**src/rtl/instr_mem_loader_if.sv**
```systemverilog
// Instruction-memory write port driven by the serial program loader.
interface instr_mem_loader_if;
    logic        mem_we;
    logic [7:0]  mem_addr;
    logic [15:0] mem_wdata;

    modport master (output mem_we, output mem_addr, output mem_wdata);
    modport slave  (input  mem_we, input  mem_addr, input  mem_wdata);
endinterface

```
**src/rtl/instr_mem_loader.sv**
```systemverilog
// Serial program loader: UART 8N1 receiver feeding a framed image writer that
// fills instruction memory and releases the CPU once the checksum matches.
module instr_mem_loader #(
    parameter int unsigned CLKS_PER_BIT   = 868,
    parameter logic [7:0]  SYNC_BYTE      = 8'hA5,
    parameter int unsigned TIMEOUT_CYCLES = 10_000_000
) (
    input  logic                       clk,
    input  logic                       rst,
    input  logic                       uart_rx,
    instr_mem_loader_if.master         mem,
    output logic                       cpu_hold,
    output logic                       load_done,
    output logic                       load_err
);

    localparam int unsigned BIT_CNT_W = $clog2(CLKS_PER_BIT + 1);
    localparam int unsigned TO_CNT_W  = $clog2(TIMEOUT_CYCLES + 1);
    localparam logic [BIT_CNT_W-1:0] HALF_M1 = BIT_CNT_W'(CLKS_PER_BIT / 2 - 1);
    localparam logic [BIT_CNT_W-1:0] FULL_M1 = BIT_CNT_W'(CLKS_PER_BIT - 1);
    localparam logic [TO_CNT_W-1:0]  TO_M1   = TO_CNT_W'(TIMEOUT_CYCLES - 1);

    typedef enum logic [1:0] {RX_IDLE, RX_START, RX_DATA, RX_STOP} rx_state_t;
    typedef enum logic [2:0] {L_IDLE, L_LEN, L_HI, L_LO, L_CHK, L_DONE, L_ERR} ld_state_t;

    // ---------------- receiver ----------------
    logic                 rx_meta, rx_sync, rx_prev;
    rx_state_t            rx_state, rx_state_d;
    logic [BIT_CNT_W-1:0] bit_cnt, bit_cnt_d;
    logic [2:0]           bit_idx, bit_idx_d;
    logic [7:0]           rx_byte, rx_byte_d;
    logic                 rx_valid, rx_valid_d;
    logic                 rx_ferr, rx_ferr_d;

    // Two-flop synchronizer plus previous-sample register for start-edge detection
    always_ff @(posedge clk or negedge rst) begin
        if (!rst) begin
            rx_meta <= 1'b1;
            rx_sync <= 1'b1;
            rx_prev <= 1'b1;
        end else begin
            rx_meta <= uart_rx;
            rx_sync <= rx_meta;
            rx_prev <= rx_sync;
        end
    end

    // Receiver state and datapath registers
    always_ff @(posedge clk or negedge rst) begin
        if (!rst) begin
            rx_state <= RX_IDLE;
            bit_cnt  <= '0;
            bit_idx  <= '0;
            rx_byte  <= '0;
            rx_valid <= 1'b0;
            rx_ferr  <= 1'b0;
        end else begin
            rx_state <= rx_state_d;
            bit_cnt  <= bit_cnt_d;
            bit_idx  <= bit_idx_d;
            rx_byte  <= rx_byte_d;
            rx_valid <= rx_valid_d;
            rx_ferr  <= rx_ferr_d;
        end
    end

    // Receiver next state: centre-sample start, 8 data bits LSB first, then stop
    always_comb begin
        rx_state_d = rx_state;
        bit_cnt_d  = bit_cnt;
        bit_idx_d  = bit_idx;
        rx_byte_d  = rx_byte;
        rx_valid_d = 1'b0;
        rx_ferr_d  = 1'b0;
        case (rx_state)
            RX_IDLE: begin
                if (rx_prev && !rx_sync) begin
                    rx_state_d = RX_START;
                    bit_cnt_d  = '0;
                end
            end
            RX_START: begin
                if (bit_cnt == HALF_M1) begin
                    bit_cnt_d  = '0;
                    bit_idx_d  = '0;
                    // A line already high again at mid-bit was only a glitch
                    rx_state_d = rx_sync ? RX_IDLE : RX_DATA;
                end else begin
                    bit_cnt_d = bit_cnt + 1'b1;
                end
            end
            RX_DATA: begin
                if (bit_cnt == FULL_M1) begin
                    bit_cnt_d = '0;
                    rx_byte_d = {rx_sync, rx_byte[7:1]};
                    if (bit_idx == 3'd7) begin
                        rx_state_d = RX_STOP;
                    end else begin
                        bit_idx_d = bit_idx + 3'd1;
                    end
                end else begin
                    bit_cnt_d = bit_cnt + 1'b1;
                end
            end
            RX_STOP: begin
                if (bit_cnt == FULL_M1) begin
                    bit_cnt_d  = '0;
                    rx_valid_d = rx_sync;
                    rx_ferr_d  = !rx_sync;
                    rx_state_d = RX_IDLE;
                end else begin
                    bit_cnt_d = bit_cnt + 1'b1;
                end
            end
            default: rx_state_d = RX_IDLE;
        endcase
    end

    // ---------------- frame loader ----------------
    ld_state_t           ld_state, ld_state_d;
    logic [8:0]          remaining, remaining_d;
    logic [7:0]          chk, chk_d;
    logic [TO_CNT_W-1:0] idle_cnt, idle_cnt_d;
    logic                we_q, we_d;
    logic [7:0]          addr_q, addr_d;
    logic [15:0]         wdata_q, wdata_d;
    logic                hold_d, done_d, err_d;
    logic                in_frame;

    assign mem.mem_we    = we_q;
    assign mem.mem_addr  = addr_q;
    assign mem.mem_wdata = wdata_q;

    // Loader state and output registers
    always_ff @(posedge clk or negedge rst) begin
        if (!rst) begin
            ld_state  <= L_IDLE;
            remaining <= '0;
            chk       <= '0;
            idle_cnt  <= '0;
            we_q      <= 1'b0;
            addr_q    <= '0;
            wdata_q   <= '0;
            cpu_hold  <= 1'b1;
            load_done <= 1'b0;
            load_err  <= 1'b0;
        end else begin
            ld_state  <= ld_state_d;
            remaining <= remaining_d;
            chk       <= chk_d;
            idle_cnt  <= idle_cnt_d;
            we_q      <= we_d;
            addr_q    <= addr_d;
            wdata_q   <= wdata_d;
            cpu_hold  <= hold_d;
            load_done <= done_d;
            load_err  <= err_d;
        end
    end

    assign in_frame = (ld_state == L_LEN) || (ld_state == L_HI) ||
                      (ld_state == L_LO)  || (ld_state == L_CHK);

    // Loader next state: frame parsing, word writes, checksum, error capture
    always_comb begin
        ld_state_d  = ld_state;
        remaining_d = remaining;
        chk_d       = chk;
        idle_cnt_d  = '0;
        we_d        = 1'b0;
        addr_d      = addr_q;
        wdata_d     = wdata_q;
        hold_d      = cpu_hold;
        done_d      = load_done;
        err_d       = load_err;

        // Address advances the cycle after each write strobe
        if (we_q) begin
            addr_d = addr_q + 8'd1;
        end

        case (ld_state)
            L_IDLE: begin
                if (rx_valid && rx_byte == SYNC_BYTE) begin
                    ld_state_d = L_LEN;
                end
            end
            L_LEN: begin
                if (rx_valid) begin
                    remaining_d = (rx_byte == 8'd0) ? 9'd256 : {1'b0, rx_byte};
                    addr_d      = '0;
                    chk_d       = '0;
                    done_d      = 1'b0;
                    err_d       = 1'b0;
                    hold_d      = 1'b1;
                    ld_state_d  = L_HI;
                end
            end
            L_HI: begin
                if (rx_valid) begin
                    wdata_d[15:8] = rx_byte;
                    chk_d         = chk ^ rx_byte;
                    ld_state_d    = L_LO;
                end
            end
            L_LO: begin
                if (rx_valid) begin
                    wdata_d[7:0] = rx_byte;
                    chk_d        = chk ^ rx_byte;
                    we_d         = 1'b1;
                    remaining_d  = remaining - 9'd1;
                    ld_state_d   = (remaining == 9'd1) ? L_CHK : L_HI;
                end
            end
            L_CHK: begin
                if (rx_valid) begin
                    if (rx_byte == chk) begin
                        ld_state_d = L_DONE;
                        done_d     = 1'b1;
                        hold_d     = 1'b0;
                    end else begin
                        ld_state_d = L_ERR;
                        err_d      = 1'b1;
                        hold_d     = 1'b1;
                    end
                end
            end
            L_DONE, L_ERR: begin
                if (rx_valid && rx_byte == SYNC_BYTE) begin
                    ld_state_d = L_LEN;
                    hold_d     = 1'b1;
                end
            end
            default: ld_state_d = L_IDLE;
        endcase

        // Framing error or inter-byte timeout aborts a frame; a valid byte wins
        if (in_frame && !rx_valid) begin
            idle_cnt_d = idle_cnt + 1'b1;
            if (rx_ferr || idle_cnt == TO_M1) begin
                ld_state_d = L_ERR;
                err_d      = 1'b1;
                done_d     = 1'b0;
                hold_d     = 1'b1;
                idle_cnt_d = '0;
            end
        end
    end

endmodule
```
**src/flat_wrapper.sv**
```systemverilog
// flat-port wrapper written by rule: the top's interface ports become plain ports
module instr_mem_loader_flat 
#(
    parameter int unsigned CLKS_PER_BIT   = 868,
    parameter logic [7:0]  SYNC_BYTE      = 8'hA5,
    parameter int unsigned TIMEOUT_CYCLES = 10_000_000
)
  (clk, rst, uart_rx, cpu_hold, load_done, load_err, mem_mem_we, mem_mem_addr, mem_mem_wdata);
  instr_mem_loader_if mem_i ();
  input  logic clk;
  input  logic rst;
  input  logic uart_rx;
  output logic cpu_hold;
  output logic load_done;
  output logic load_err;
  output wire logic [$bits(mem_i.mem_we)-1:0] mem_mem_we;
  output wire logic [$bits(mem_i.mem_addr)-1:0] mem_mem_addr;
  output wire logic [$bits(mem_i.mem_wdata)-1:0] mem_mem_wdata;
  assign mem_mem_we = mem_i.mem_we;
  assign mem_mem_addr = mem_i.mem_addr;
  assign mem_mem_wdata = mem_i.mem_wdata;
  instr_mem_loader #(.CLKS_PER_BIT(CLKS_PER_BIT), .SYNC_BYTE(SYNC_BYTE), .TIMEOUT_CYCLES(TIMEOUT_CYCLES)) u_core (.clk(clk), .rst(rst), .uart_rx(uart_rx), .mem(mem_i), .cpu_hold(cpu_hold), .load_done(load_done), .load_err(load_err));
endmodule
```
**config.mk**
```make
export PLATFORM = ihp-sg13g2
export DESIGN_NAME = instr_mem_loader_flat
export DESIGN_NICKNAME = d
export VERILOG_FILES = /design/src/rtl/instr_mem_loader_if.sv /design/src/rtl/instr_mem_loader.sv /design/src/flat_wrapper.sv
export SDC_FILE = /design/constraint.sdc
export NUM_CORES = 1
export LEC_CHECK = 0
export BUFFER_PORTS_ARGS = -buffer_cell sg13g2_buf_2
export CAP_MARGIN = 10
export CELL_PAD_IN_SITES_DETAIL_PLACEMENT = 2
export CELL_PAD_IN_SITES_GLOBAL_PLACEMENT = 2
export CORE_MARGIN = 22
export CORE_UTILIZATION = 30
export DETAILED_ROUTE_END_ITERATION = 10
export PLACE_DENSITY = 0.63
export RECOVER_POWER = 25
export SYNTH_ARGS = -nofsm -noshare
export SYNTH_HDL_FRONTEND = slang
export SYNTH_SLANG_ARGS = --single-unit
```
**constraint.sdc**
```tcl
create_clock -name clk -period 1.5 [get_ports clk]
set_clock_uncertainty 0.05 [all_clocks]
set_input_delay 0 -clock clk [delete_from_list [all_inputs] [get_ports clk]]
set_output_delay 0 -clock clk [all_outputs]
set_load 0.05 [all_outputs]
```
* Yosys cells after proc, flatten, opt, wreduce, memory -nomap -nowiden
Cells that the tools add are included.
Storage, ports and cells: latch bits 0, logic and storage cells 139, input bits 3, bits in read-only memories 0, register bits 100, memories 0, output and inout bits 28, bits in writable memories 0
Cells by class: multiply operators 0, bitwise gates (word level) 1, add/subtract/negate cells 5, eq/ne operators 25, mux-type cells 62, shift-type cells 0, reduce and logical (&&, ||, !) cells 26, divide/modulo/power cells 0, $lt $le $gt $ge 0
Operators with widths (number):
- 24-bit 2-to-1 mux | 2
- 8-bit 2-to-1 mux | 5
- 3-bit 2-to-1 mux | 11
- 10-bit 2-to-1 mux | 3
- 10-bit one-hot mux with 3 select lines | 1
- 9-bit 2-to-1 mux | 3
- 24-bit by 1-bit adder with 24-bit output (second input constant) | 1
- 24-bit equality test (second input constant) | 1
- 1-bit 2-to-1 mux | 22
- 9-bit one-hot mux with 2 select lines | 1
- 2-bit by 1-bit != test with 1-bit output (second input constant) | 8
- 8-bit one-hot mux with 2 select lines | 1
- 3-bit one-hot mux with 5 select lines | 1
- 2-bit 2-to-1 mux | 7
- 3-bit equality test (second input constant) | 4
- 10-bit by 1-bit adder with 10-bit output (second input constant) | 1
- 10-bit equality test (second input constant) | 1
- 10-bit by 9-bit equality test with 1-bit output (second input constant) | 1
- 9-bit by 1-bit equality test with 1-bit output (second input constant) | 1
- 9-bit by 1-bit subtractor with 9-bit output (second input constant) | 1
- 8-bit by 1-bit adder with 8-bit output (second input constant) | 1
- 8-bit equality test | 1
- 8-bit equality test (second input constant) | 1
- 8-bit zero test | 1
- 23 further kinds | 39

* Logic depth before layout (Yosys ltp)
Gate-level depths: netlist of run 1.
depth after elaboration 6, gate-level depth with buffers 8, depth with buffers taken out 5

* Worst setup path before layout of run 1
Ideal clock, no wire load.
path kind register to register, from register u_core.idle_cnt[0], to register u_core.idle_cnt[9], library setup time 0.118 ns, period minus slack after synthesis 1.264 ns, setup slack 0.236 ns, data required time 1.332 ns, cell stages (with the launch flop) 9, path buffers 3, data arrival time 1.095 ns, path through dfrbpq_1 > and4_1 > buf_4 > nand4_1 > or4_1 > nand4_1 > buf_8 > buf_8 > nor2_1
Between the ends: longest elaborated chain between the ends 4, elaborated cells on any way between the ends 5, classes of those cells add/sub: 1; eq/ne: 1; mux: 2; reduce/logical: 1
Ends and longest elaborated chain:
- start, declared | RTL line instr_mem_loader.sv:123 | logic [TO_CNT_W-1:0] idle_cnt, idle_cnt_d;
- start signal, assigned | RTL line instr_mem_loader.sv:151 | idle_cnt <= idle_cnt_d;
- branches (longest 2 deep; another with 24-bit by 1-bit adder with 24-bit output)
- 24-bit 2-to-1 mux * | RTL line instr_mem_loader.sv:240 | if (rx_ferr || idle_cnt == TO_M1) begin
- 24-bit 2-to-1 mux * | RTL line instr_mem_loader.sv:238 | if (in_frame && !rx_valid) begin
- named net u_core.idle_cnt_d[9] | RTL line instr_mem_loader.sv:123
Mark *: on every way through the listed nets, which the timed path passes. A chain may end at the register's enable or synchronous reset.

* Worst setup path after layout of run 1
from register u_core.rx_byte[6], to register u_core.ld_state[1]
Between the ends: longest elaborated chain between the ends 6, elaborated cells on any way between the ends 9, classes of those cells eq/ne: 2; mux: 6; reduce/logical: 1
Ends and longest elaborated chain:
- start, declared | RTL line instr_mem_loader.sv:31 | logic [7:0] rx_byte, rx_byte_d;
- start signal, assigned | RTL line instr_mem_loader.sv:61 | rx_byte <= rx_byte_d;
- 8-bit equality test, on equally long branches | RTL line instr_mem_loader.sv:217, instr_mem_loader.sv:184, instr_mem_loader.sv:229
- 2-bit 2-to-1 mux / 1-bit logical AND (equally long branches) | RTL line instr_mem_loader.sv:217, instr_mem_loader.sv:184, instr_mem_loader.sv:229
- 3-bit 2-to-1 mux, on equally long branches | RTL line instr_mem_loader.sv:216, instr_mem_loader.sv:184, instr_mem_loader.sv:229
- 3-bit one-hot mux with 5 select lines * | RTL line instr_mem_loader.sv:182 | case (ld_state)
- 3-bit 2-to-1 mux | RTL line instr_mem_loader.sv:240
- 3-bit 2-to-1 mux * | RTL line instr_mem_loader.sv:238
- named net u_core.ld_state_d[1] | RTL line instr_mem_loader.sv:120 | ld_state_t ld_state, ld_state_d;
- end signal, assigned | RTL line instr_mem_loader.sv:148 | ld_state <= ld_state_d;
- end, declared | RTL line instr_mem_loader.sv:120
The timed path passes the listed nets; every way through them passes the cells marked *.

==> flow_summary.json, run 1 <==
{
  "register_area_share_after_synthesis_pct": 53.5,
  "clk_root_buffer_cell": "sg13g2_buf_8",
  "maxSlewViolCount": 0,
  "maxSlewHeadroom_pct": 86.0,
  "vias": 3814,
  "cp_data_required_time_ns": 1.60,
  "start_util_pct": 30.2,
  "gpl.final_weighted_congestion": 0.496,
  "htreeDepth": 4,
  "track_usage_pct": 5.18,
  "wirelength_um": 17700,
  "cts_buffer_depth": 2,
  "clk-insertion-delay-late_ns": 0.30,
  "floorplan.die_area_um2": 47800,
  "ys_types": 32,
  "switchingPower_mw": 1.08,
  "cts-buffers-inserted": 17,
  "antennaDiodeCount": 0,
  "synth_top_flop_cell": "sg13g2_dfrbpq_1",
  "path_max_fanout": 8,
  "power.ir.vdd_worst_v": 0.00871,
  "crit_start": "u_core.rx_byte[6]",
  "hpwl_um": 13200,
  "drt_pass1_iterations": 4,
  "min_path_type": "in2reg",
  "metal2_length_um": 9770,
  "grt-ovfl-total": 0,
  "synth_nets": 519,
  "fillCellCount": 2060,
  "max_freq_ghz": 0.721,
  "grt_antenna_before_repair": 0,
  "die_h_um": 219,
  "postSynthAreaPerCell_um2": 17.8,
  "seq_power_share_pct": 57.8,
  "number_of_routed_nets_with_antenna_violations": 0,
  "place.detailed.instances": 561,
  "drc_errors": 0,
  "internal_power_mw": 5.44,
  "synth_top_area_cell": "sg13g2_dfrbpq_1",
  "route.top_layer_used": "Metal4",
  "start_kind": "register",
  "share_clk_of_total_power_pct": 37.4,
  "tightest_slew_ns": 0.351,
  "placement.setup.worst_slack_ns": 0.0416,
  "arrival_ns": 1.49,
  "first_global_vias": 4292,
  "powerDensity_nw_per_um2": 637,
  "grt_start_max_net_pins": 17,
  "vias_per_cell": 6.42,
  "syn_inst_count": 516,
  "drv.max_cap_violation_count": 0,
  "comb_power_share_pct": 4.8,
  "final_period_utilization_pct": 92.5,
  "cts_tree": "built",
  "boundaryPins": 31,
  "grt_pass1_wl_um": 28700,
  "synth_seq_cells": 100,
  "rows": 46,
  "final_cells": 594,
  "metal4_length_um": 85,
  "status": "complete, but fails checks",
  "routed_wire_length_per_instance_um": 29.9,
  "failing_checks": "max-fanout violations",
  "drive_above_1_share_pct": 6.73,
  "syn-cell-area_um2": 9160,
  "nWellTaps": 0,
  "reg2reg_from": "u_core.rx_byte[6]",
  "synth_warnings": 1,
  "fanout_violations": 1,
  "power.static_leakage_nw": 1290,
  "start_point_of_the_worst_min_delay_path": "uart_rx",
  "wl_metal3_um": 7890,
  "coreArea_um2": 30300,
  "post_synth_main_area_contributors": "sg13g2_dfrbpq_1 53%, sg13g2_mux2_1 5.0%, sg13g2_nor2_1 4.8%",
  "drt-initial-drc-count": 104,
  "port_buffers": 30,
  "power.share.switching_pct": 16.6,
  "post-route-min-period_ns": 1.39,
  "netlist.area_leader.share_pct": 53.5,
  "worstSetupPathType": "reg2reg",
  "dieWidth_um": 219,
  "tritoncts_num_sinks": 100,
  "count_of_final_hold_check_violations": 0,
  "setup_ws_ns": 0.112,
  "endpoint_kind": "register",
  "layout.nets": 587,
  "clk_transition_reported_paths_ns": 0.03,
  "timing.final.setup_violations": 0,
  "area_growth_pct": 11.7
}
sequential cells by signal, indices dropped and copies added (netlist names), 2 cells and up:
name                  count
u_core.ld_state           3
u_core.rx_state           2
u_core.rx_byte            8
u_core.bit_cnt           10
u_core.remaining          9
u_core.chk                8
u_core.mem.mem_wdata     16
u_core.bit_idx            3
u_core.idle_cnt          24
u_core.mem.mem_addr       8
stage by stage:
step	instance area, um^2	power [mW]	setup TNS (ns)	hold WS (ns)	utilization [%]
final	10200	6.52	0	0.119	33.8
after detailed placement	9410	4.12	0	0.0617	31.0
after global routing	10200	6.74	-0.0265	0.0938	33.8
after floorplan	9160	4.07	0	0.000838	-
after global placement	9410	4.11	0	0.0613	31.0
after CTS	10300	6.59	0	0.101	33.8
cell families after synthesis:
kind of cell,count (synthesis),synth area share [%]
AOI/OAI and AO/OA,72,7.86
xor gates and xnor gates,41,6.50
buffers and inverters,69,6.48
DFF,100,53.5
muxes,25,4.95
and+or+nand+nor,209,20.7
power by group through the flow:
| stage | Combinational, mW | Sequential, mW | Clock [mW] |
|---|---|---|---|
| 5_1_grt | 0.364 | 3.77 | 2.60 |
| 6_report | 0.316 | 3.77 | 2.43 |
| 4_1_cts | 0.326 | 3.77 | 2.50 |
| 3_3_place_gp | 0.314 | 3.80 | 0 |
| 3_5_place_dp | 0.321 | 3.80 | 0 |
| 2_1_floorplan | 0.309 | 3.76 | 0 |
routing by layer:
layer / up-vias / GRT usage, %
Metal1: 1988 / -
Metal3: 18 / 8.23
Metal4: 0 / 0
Metal2: 1808 / 13.0
Metal5: - / 0
final timing paths:
path                                                end  slack, ns  cells past startpoint
min in group asynchronous       u_core.mem.mem_wdata[3]       0.34                      2
worst min-delay path                     u_core.rx_meta       0.12                      3
worst max-delay path                 u_core.ld_state[1]       0.11                      5
max in group asynchronous            u_core.ld_state[1]       0.49                      4
worst min register to register           u_core.rx_sync       0.15                      0
worst max register to register       u_core.ld_state[1]       0.11                      5
synth_stat cells, types with 8 or more instances:
master,instances
sg13g2_xor2_1,28
sg13g2_and4_1,8
sg13g2_nand3_1,23
sg13g2_nand2b_1,22
sg13g2_and2_1,9
sg13g2_nor2_1,61
sg13g2_nand2_1,33
sg13g2_buf_2,13
sg13g2_a22oi_1,17
sg13g2_buf_1,17
sg13g2_dfrbpq_1,100
sg13g2_inv_1,31
sg13g2_nand4_1,18
sg13g2_xnor2_1,13
sg13g2_mux2_1,25
sg13g2_o21ai_1,32
sg13g2_a21oi_1,15
area by class of cell:
type                    count  area, um^2  area share, %
flip-flops and latches    100        4900           47.9
multi-input cells         347        3670           35.8
clock buffers              17         749           7.33
repair buffers             87         680           6.65
inverters                  31         169           1.65
clock inverters            12        65.3          0.639
placed cells by master (no fill, tap or decap):
master                instances
sg13g2_or3_1                  2
sg13g2_a22oi_1               17
sg13g2_nand2b_2               1
sg13g2_nand3_1               23
sg13g2_buf_1                 68
sg13g2_a221oi_1               4
sg13g2_a21oi_1               15
sg13g2_and3_1                 4
sg13g2_dfrbpq_1             100
sg13g2_dlygate4sd3_1          2
sg13g2_o21ai_1               32
sg13g2_nand2b_1              22
sg13g2_nor2b_1                7
sg13g2_nor3_1                 7
sg13g2_and2_1                 9
sg13g2_or4_1                  3
sg13g2_a21o_1                 4
sg13g2_buf_2                 17
sg13g2_mux2_1                25
sg13g2_buf_16                16
sg13g2_xnor2_1               13
sg13g2_nor4_1                 6
sg13g2_and4_1                 8
sg13g2_nand4_1               18
sg13g2_buf_8                  1
sg13g2_nand2_2                1
sg13g2_xor2_1                28
sg13g2_inv_1                 43
sg13g2_nor2_1                61
sg13g2_nor3_2                 2
sg13g2_nor4_2                 2
sg13g2_nand2_1               33
repair_timing:
item | CTS | global route
hold endpoints to repair | 5 | 0
hold buffers | 2 | 0
setup endpoints to repair | 0 | 24
setup buffers | 0 | 2
gates resized for setup | 0 | 3
critical path: stages, from the launching register on:
cell	delay (ns)
sg13g2_dfrbpq_1	0.26
sg13g2_or4_1	0.29
sg13g2_nor3_2	0.22
sg13g2_a21oi_1	0.11
sg13g2_o21ai_1	0.15
sg13g2_nand4_1	0.16
Note: power is estimated with default switching activity, not from simulation.
==> inputs of run 2 (changes only) <==
==> constraint.sdc (replaced) <==
create_clock -name clk -period 1.5 [get_ports clk]
set_clock_uncertainty 0.05 [all_clocks]
set_input_delay 0 -clock clk [delete_from_list [all_inputs] [get_ports clk]]
set_output_delay 0 -clock clk [all_outputs]
set_load 0.01 [all_outputs]
==> run 2 against run 1 <==
  * The flow still finishes with violations (max-fanout violations)
  * Critical path depth did not move
  * Worst setup slack got worse by 0.013 ns
  * Fmax fell by 0.96%
  * Critical endpoint unchanged
  * Largest power group unchanged
==> flow_summary.json, run 2 (synthesized netlist as in run 1, its figures left out) <==
{
  "drt_pass1_iterations": 4,
  "drc_errors": 0,
  "finalHoldWorstSlack_ns": 0.115,
  "min_path_type": "in2reg",
  "wirelength_um": 17800,
  "ff2ff_path_depth": 5,
  "boundaryPins": 31,
  "busiest_layer": "Metal2",
  "timing.final.setup_violations": 0,
  "area_growth_pct": 11.5,
  "grt_pass1_wl_um": 28700,
  "wl_metal3_um": 7880,
  "metal4_length_um": 83,
  "final_period_utilization_pct": 93.4,
  "fanout_violations": 1,
  "endpoint_kind": "register",
  "maxSlewViolCount": 0,
  "start_kind": "register",
  "max_freq_ghz": 0.714,
  "tritoncts_num_sinks": 100,
  "antennaDiodeCount": 0,
  "coreArea_um2": 30300,
  "number_of_routed_nets_with_antenna_violations": 0,
  "tightest_slew_ns": 0.344,
  "final_common_cell": "sg13g2_dfrbpq_1",
  "path_max_fanout": 8,
  "holdPathStages": 3,
  "place.detailed.instances": 561,
  "cts-buffers-inserted": 17,
  "metal4_demand_to_capacity_share_in_global_routing_pct": 0,
  "drv.max_cap_violation_count": 0,
  "dieWidth_um": 219,
  "hpwl_um": 13200,
  "grt_util_metal2_pct": 13.0,
  "status": "complete, but fails checks",
  "cp_data_required_time_ns": 1.60,
  "cts_buffer_depth": 2,
  "clk-insertion-delay-late_ns": 0.31,
  "die_h_um": 219,
  "vias": 3858,
  "largest_reg_flops": 24,
  "grt_start_max_net_pins": 17,
  "layout.nets": 587,
  "grt_antenna_before_repair": 0,
  "start_util_pct": 30.2,
  "clk_root_buffer_cell": "sg13g2_buf_8",
  "routed_wire_length_per_instance_um": 30.0,
  "cts_tree": "built",
  "top_register": "u_core.idle_cnt",
  "finalSetupTns_ns": 0,
  "arrival_ns": 1.51,
  "first_global_vias": 4292,
  "nWellTaps": 0,
  "powerDensity_nw_per_um2": 638,
  "htreeDepth": 4,
  "post-route-min-period_ns": 1.40,
  "vias_per_cell": 6.49,
  "failing_checks": "max-fanout violations",
  "worstSetupPathType": "reg2reg",
  "rows": 46,
  "drive_above_1_share_pct": 5.56,
  "port_buffers": 30,
  "gpl.final_weighted_congestion": 0.496,
  "count_of_final_hold_check_violations": 0,
  "clk_transition_reported_paths_ns": 0.03,
  "layout_common_cells": "100 x sg13g2_dfrbpq_1, 75 x sg13g2_buf_1, 61 x sg13g2_nor2_1",
  "groute.layer.metal3.usage_pct": 8.23,
  "final_cells": 594,
  "metal2_length_um": 9830,
  "floorplan.die_area_um2": 47800,
  "power.static_leakage_nw": 1290,
  "drt-initial-drc-count": 101,
  "maxSlewHeadroom_pct": 86.3,
  "power.ir.vdd_worst_v": 0.00879,
  "track_usage_pct": 5.18,
  "grt-ovfl-total": 0
}
[run 2: final timing paths]
path | start | end | slack (ns)
min in group asynchronous | rst | u_core.mem.mem_wdata[4] | 0.33
worst max-delay path | u_core.rx_byte[6] | u_core.ld_state[1] | 0.1
worst min register to register | u_core.rx_meta | u_core.rx_sync | 0.15
worst max register to register | u_core.rx_byte[6] | u_core.ld_state[1] | 0.1
worst min-delay path | uart_rx | u_core.rx_meta | 0.11
max in group asynchronous | rst | u_core.ld_state[1] | 0.49
[run 2: final cells by class]
type	count	area (um^2)
Clock buffer	17	749
Clock inverter	12	65.3
Fill cell	2059	20100
Inverter	31	169
Multi-Input combinational cell	347	3670
Sequential cell	100	4900
Timing Repair Buffer	87	668
[run 2: worst max-delay path, cell delays in order, from the launching register on]
cell and delay (ns):
sg13g2_dfrbpq_1 0.26, sg13g2_or4_1 0.29, sg13g2_nor3_2 0.22, sg13g2_a21oi_1 0.11, sg13g2_o21ai_1 0.15, sg13g2_nand4_1 0.16
[run 2: per-stage QoR]
step	utilization [%]	power (mW)	setup slack, ns	cell area [um^2]
2_1_floorplan	-	4.07	0.236	9160
3_3_place_gp	31.0	4.11	0.122	9410
3_5_place_dp	31.0	4.12	0.0416	9410
4_1_cts	33.8	6.59	0.0323	10300
5_1_grt	33.7	6.74	-0.00948	10200
6_report	33.7	6.52	0.0988	10200
[run 2: layer usage]
layer   vias to the layer above  part of all wire [%]
Metal5                        -                     0
Metal4                        0                  0.47
Metal3                       23                    44
Metal2                     1843                    55
Metal1                     1992                     -
[run 2: repair_timing]
action                                  4_1_cts  5_1_grt
endpoints found under the setup margin        0       24
hold buffers                                  2        0
resized for setup                             0        3
setup buffers                                 0        2
hold endpoints to repair                      5        0
[run 2: power breakdown]
| group | switching, mW | internal, mW | total (mW) |
|---|---|---|---|
| Sequential | 0.0639 | 3.70 | 3.77 |
| Combinational | 0.202 | 0.114 | 0.316 |
| Clock | 0.816 | 1.62 | 2.44 |
==> inputs of run 3 (changes only) <==
--- a/config.mk
+++ b/config.mk
@@ -7,12 +7,10 @@
 export LEC_CHECK = 0
 export BUFFER_PORTS_ARGS = -buffer_cell sg13g2_buf_2
 export CAP_MARGIN = 10
-export CELL_PAD_IN_SITES_DETAIL_PLACEMENT = 2
-export CELL_PAD_IN_SITES_GLOBAL_PLACEMENT = 2
 export CORE_MARGIN = 22
 export CORE_UTILIZATION = 30
 export DETAILED_ROUTE_END_ITERATION = 10
-export PLACE_DENSITY = 0.63
+export PLACE_DENSITY = 0.48
 export RECOVER_POWER = 25
 export SYNTH_ARGS = -nofsm -noshare
 export SYNTH_HDL_FRONTEND = slang
==> run 3 against run 2 <==
  * The flow still finishes with violations (max-fanout violations)
  * Combinational power fell by 2%
  * Cell count rose by 0.17%
  * Design area rose by 0.18%
  * Wire length fell by 13%
  * Register-to-register slack improved by 0.03 ns
  * Sequential power barely moved
  * Global-route usage fell by 0.74 points
  * Die area did not move
  * Critical path depth rose by 2
  * Count of clock-buffer cells in the layout did not move
  * Hold slack improved by 0.0078 ns
  * First-iteration DRC count rose by 120%
==> flow_summary.json, run 3 (synthesized netlist as in run 1, its figures left out) <==
{
  "final_util_pct": 33.8,
  "final_common_cell": "sg13g2_dfrbpq_1",
  "grt_pass1_wl_um": 24800,
  "wirelength_um": 15400,
  "routed_wire_length_per_instance_um": 25.9,
  "tritoncts_num_sinks": 100,
  "start_kind": "register",
  "timing.critical_path.cells": "and4_1 > nand4_1 > or4_1 > nand4_1 > buf_1 > buf_1 > nor2_1",
  "nWellTaps": 0,
  "boundaryPins": 31,
  "max_freq_ghz": 0.728,
  "htreeDepth": 4,
  "worst_path_largest_cell_delay_ns": 0.23,
  "powerDensity_nw_per_um2": 634,
  "drv.max_cap_violation_count": 0,
  "power.ir.vdd_worst_v": 0.00668,
  "port_buffers": 30,
  "final_cells": 595,
  "cpMaxStageDelayCell": "sg13g2_dfrbpq_1",
  "grt_util_metal2_pct": 10.5,
  "grt-ovfl-total": 0,
  "arrival_ns": 1.50,
  "drt_pass1_iterations": 4,
  "timing.final.setup_violations": 0,
  "layout.nets": 588,
  "count_of_final_hold_check_violations": 0,
  "status": "complete, but fails checks",
  "fanout_violations": 1,
  "cts_tree": "built",
  "total_power_mw": 6.49,
  "cts-buffers-inserted": 17,
  "die_h_um": 219,
  "final_period_utilization_pct": 91.6,
  "coreArea_um2": 30300,
  "grt_antenna_before_repair": 0,
  "track_usage_pct": 4.44,
  "rsz0062_at_grt": "no",
  "floorplan.die_area_um2": 47800,
  "place.detailed.instances": 559,
  "finalSetupTns_ns": 0,
  "vias": 3764,
  "drt-initial-drc-count": 218,
  "path_max_fanout": 6,
  "grt_start_max_net_pins": 17,
  "first_global_vias": 3924,
  "gpl.final_weighted_congestion": 0.488,
  "fillCellCount": 1960,
  "largest_reg_flops": 24,
  "layout_common_cells": "100 x sg13g2_dfrbpq_1, 78 x sg13g2_buf_1, 61 x sg13g2_nor2_1",
  "antennaDiodeCount": 0,
  "endpoint_kind": "register",
  "failing_checks": "max-fanout violations",
  "busiest_layer": "Metal2",
  "clk-insertion-delay-late_ns": 0.30,
  "maxSlewHeadroom_pct": 85.0,
  "start_util_pct": 30.2,
  "post-route-min-period_ns": 1.37,
  "worstSetupPathType": "reg2reg",
  "power.static_leakage_nw": 1300,
  "hpwl_um": 11500,
  "maxSlewViolCount": 0,
  "clk_transition_reported_paths_ns": 0.03,
  "groute.layer.metal3.usage_pct": 7.56,
  "rows": 46,
  "cp_data_required_time_ns": 1.63,
  "drive_above_1_share_pct": 5.21,
  "metal4_demand_to_capacity_share_in_global_routing_pct": 0,
  "number_of_routed_nets_with_antenna_violations": 0,
  "top_register": "u_core.idle_cnt",
  "tightest_slew_ns": 0.375,
  "dieWidth_um": 219,
  "drc_errors": 0,
  "area_growth_pct": 11.7,
  "min_path_type": "in2reg",
  "clk_root_buffer_cell": "sg13g2_buf_8",
  "cts_buffer_depth": 2,
  "vias_per_cell": 6.33
}
-- run 3: changes by cell type in the layout (fill, tap and decap cells not counted), sizes merged --
cell,delta
buf,+1
-- run 3: worst max-delay path: cells and delay by family (launching register included) --
family,cells,cell delay [ns]
buf+inv,2,0.20
simple gates,5,0.77
flops,1,0.23
-- run 3: metal layers --
metal	routed length, um	share of wire [%]	up-vias
Metal5	0	0	-
Metal4	268	1.7	0
Metal3	7270	47	65
Metal2	7870	51	1717
Metal1	-	-	1982
-- run 3: what timing repair did --
| action | 4_1_cts | 5_1_grt |
|---|---|---|
| endpoints found under the hold margin | 3 | 0 |
| hold buffers | 2 | 0 |
| endpoints found under the setup margin | 0 | 21 |
| gates resized for setup | 0 | 3 |
| setup buffers | 0 | 5 |
-- run 3: layout make-up --
cell class / instances / area, um^2 / area share [%]
clock buffer: 17 / 749 / 7.32
clock inverter: 12 / 65.3 / 0.638
inverter: 31 / 169 / 1.65
multi-input combinational: 347 / 3670 / 35.8
sequential: 100 / 4900 / 47.9
timing repair buffer: 88 / 686 / 6.70
-- run 3: power by group --
part / switching (mW) / internal, mW
registers: 0.0505 / 3.70
logic: 0.198 / 0.112
clock network: 0.806 / 1.62
-- run 3: worst paths after layout --
| path | start | slack (ns) | cells after the start | to |
|---|---|---|---|---|
| worst min register to register | u_core.rx_meta | 0.14 | 0 | u_core.rx_sync |
| worst max register to register | u_core.idle_cnt[0] | 0.13 | 7 | u_core.idle_cnt[15] |
| max in group asynchronous | rst | 0.50 | 4 | u_core.bit_cnt[2] |
| worst max-delay path | u_core.idle_cnt[0] | 0.13 | 7 | u_core.idle_cnt[15] |
| min in group asynchronous | rst | 0.37 | 2 | u_core.idle_cnt[4] |
| worst min-delay path | uart_rx | 0.12 | 3 | u_core.rx_meta |
-- run 3: per-stage QoR --
stage,cell area [um^2],setup slack (ns),hold WS (ns)
6_report,10200,0.126,0.122
5_1_grt,10200,0.00115,0.105
4_1_cts,10200,0.00894,0.101
3_5_place_dp,9400,0.00315,0.0624
3_3_place_gp,9400,0.117,0.0650
2_1_floorplan,9160,0.236,0.000838
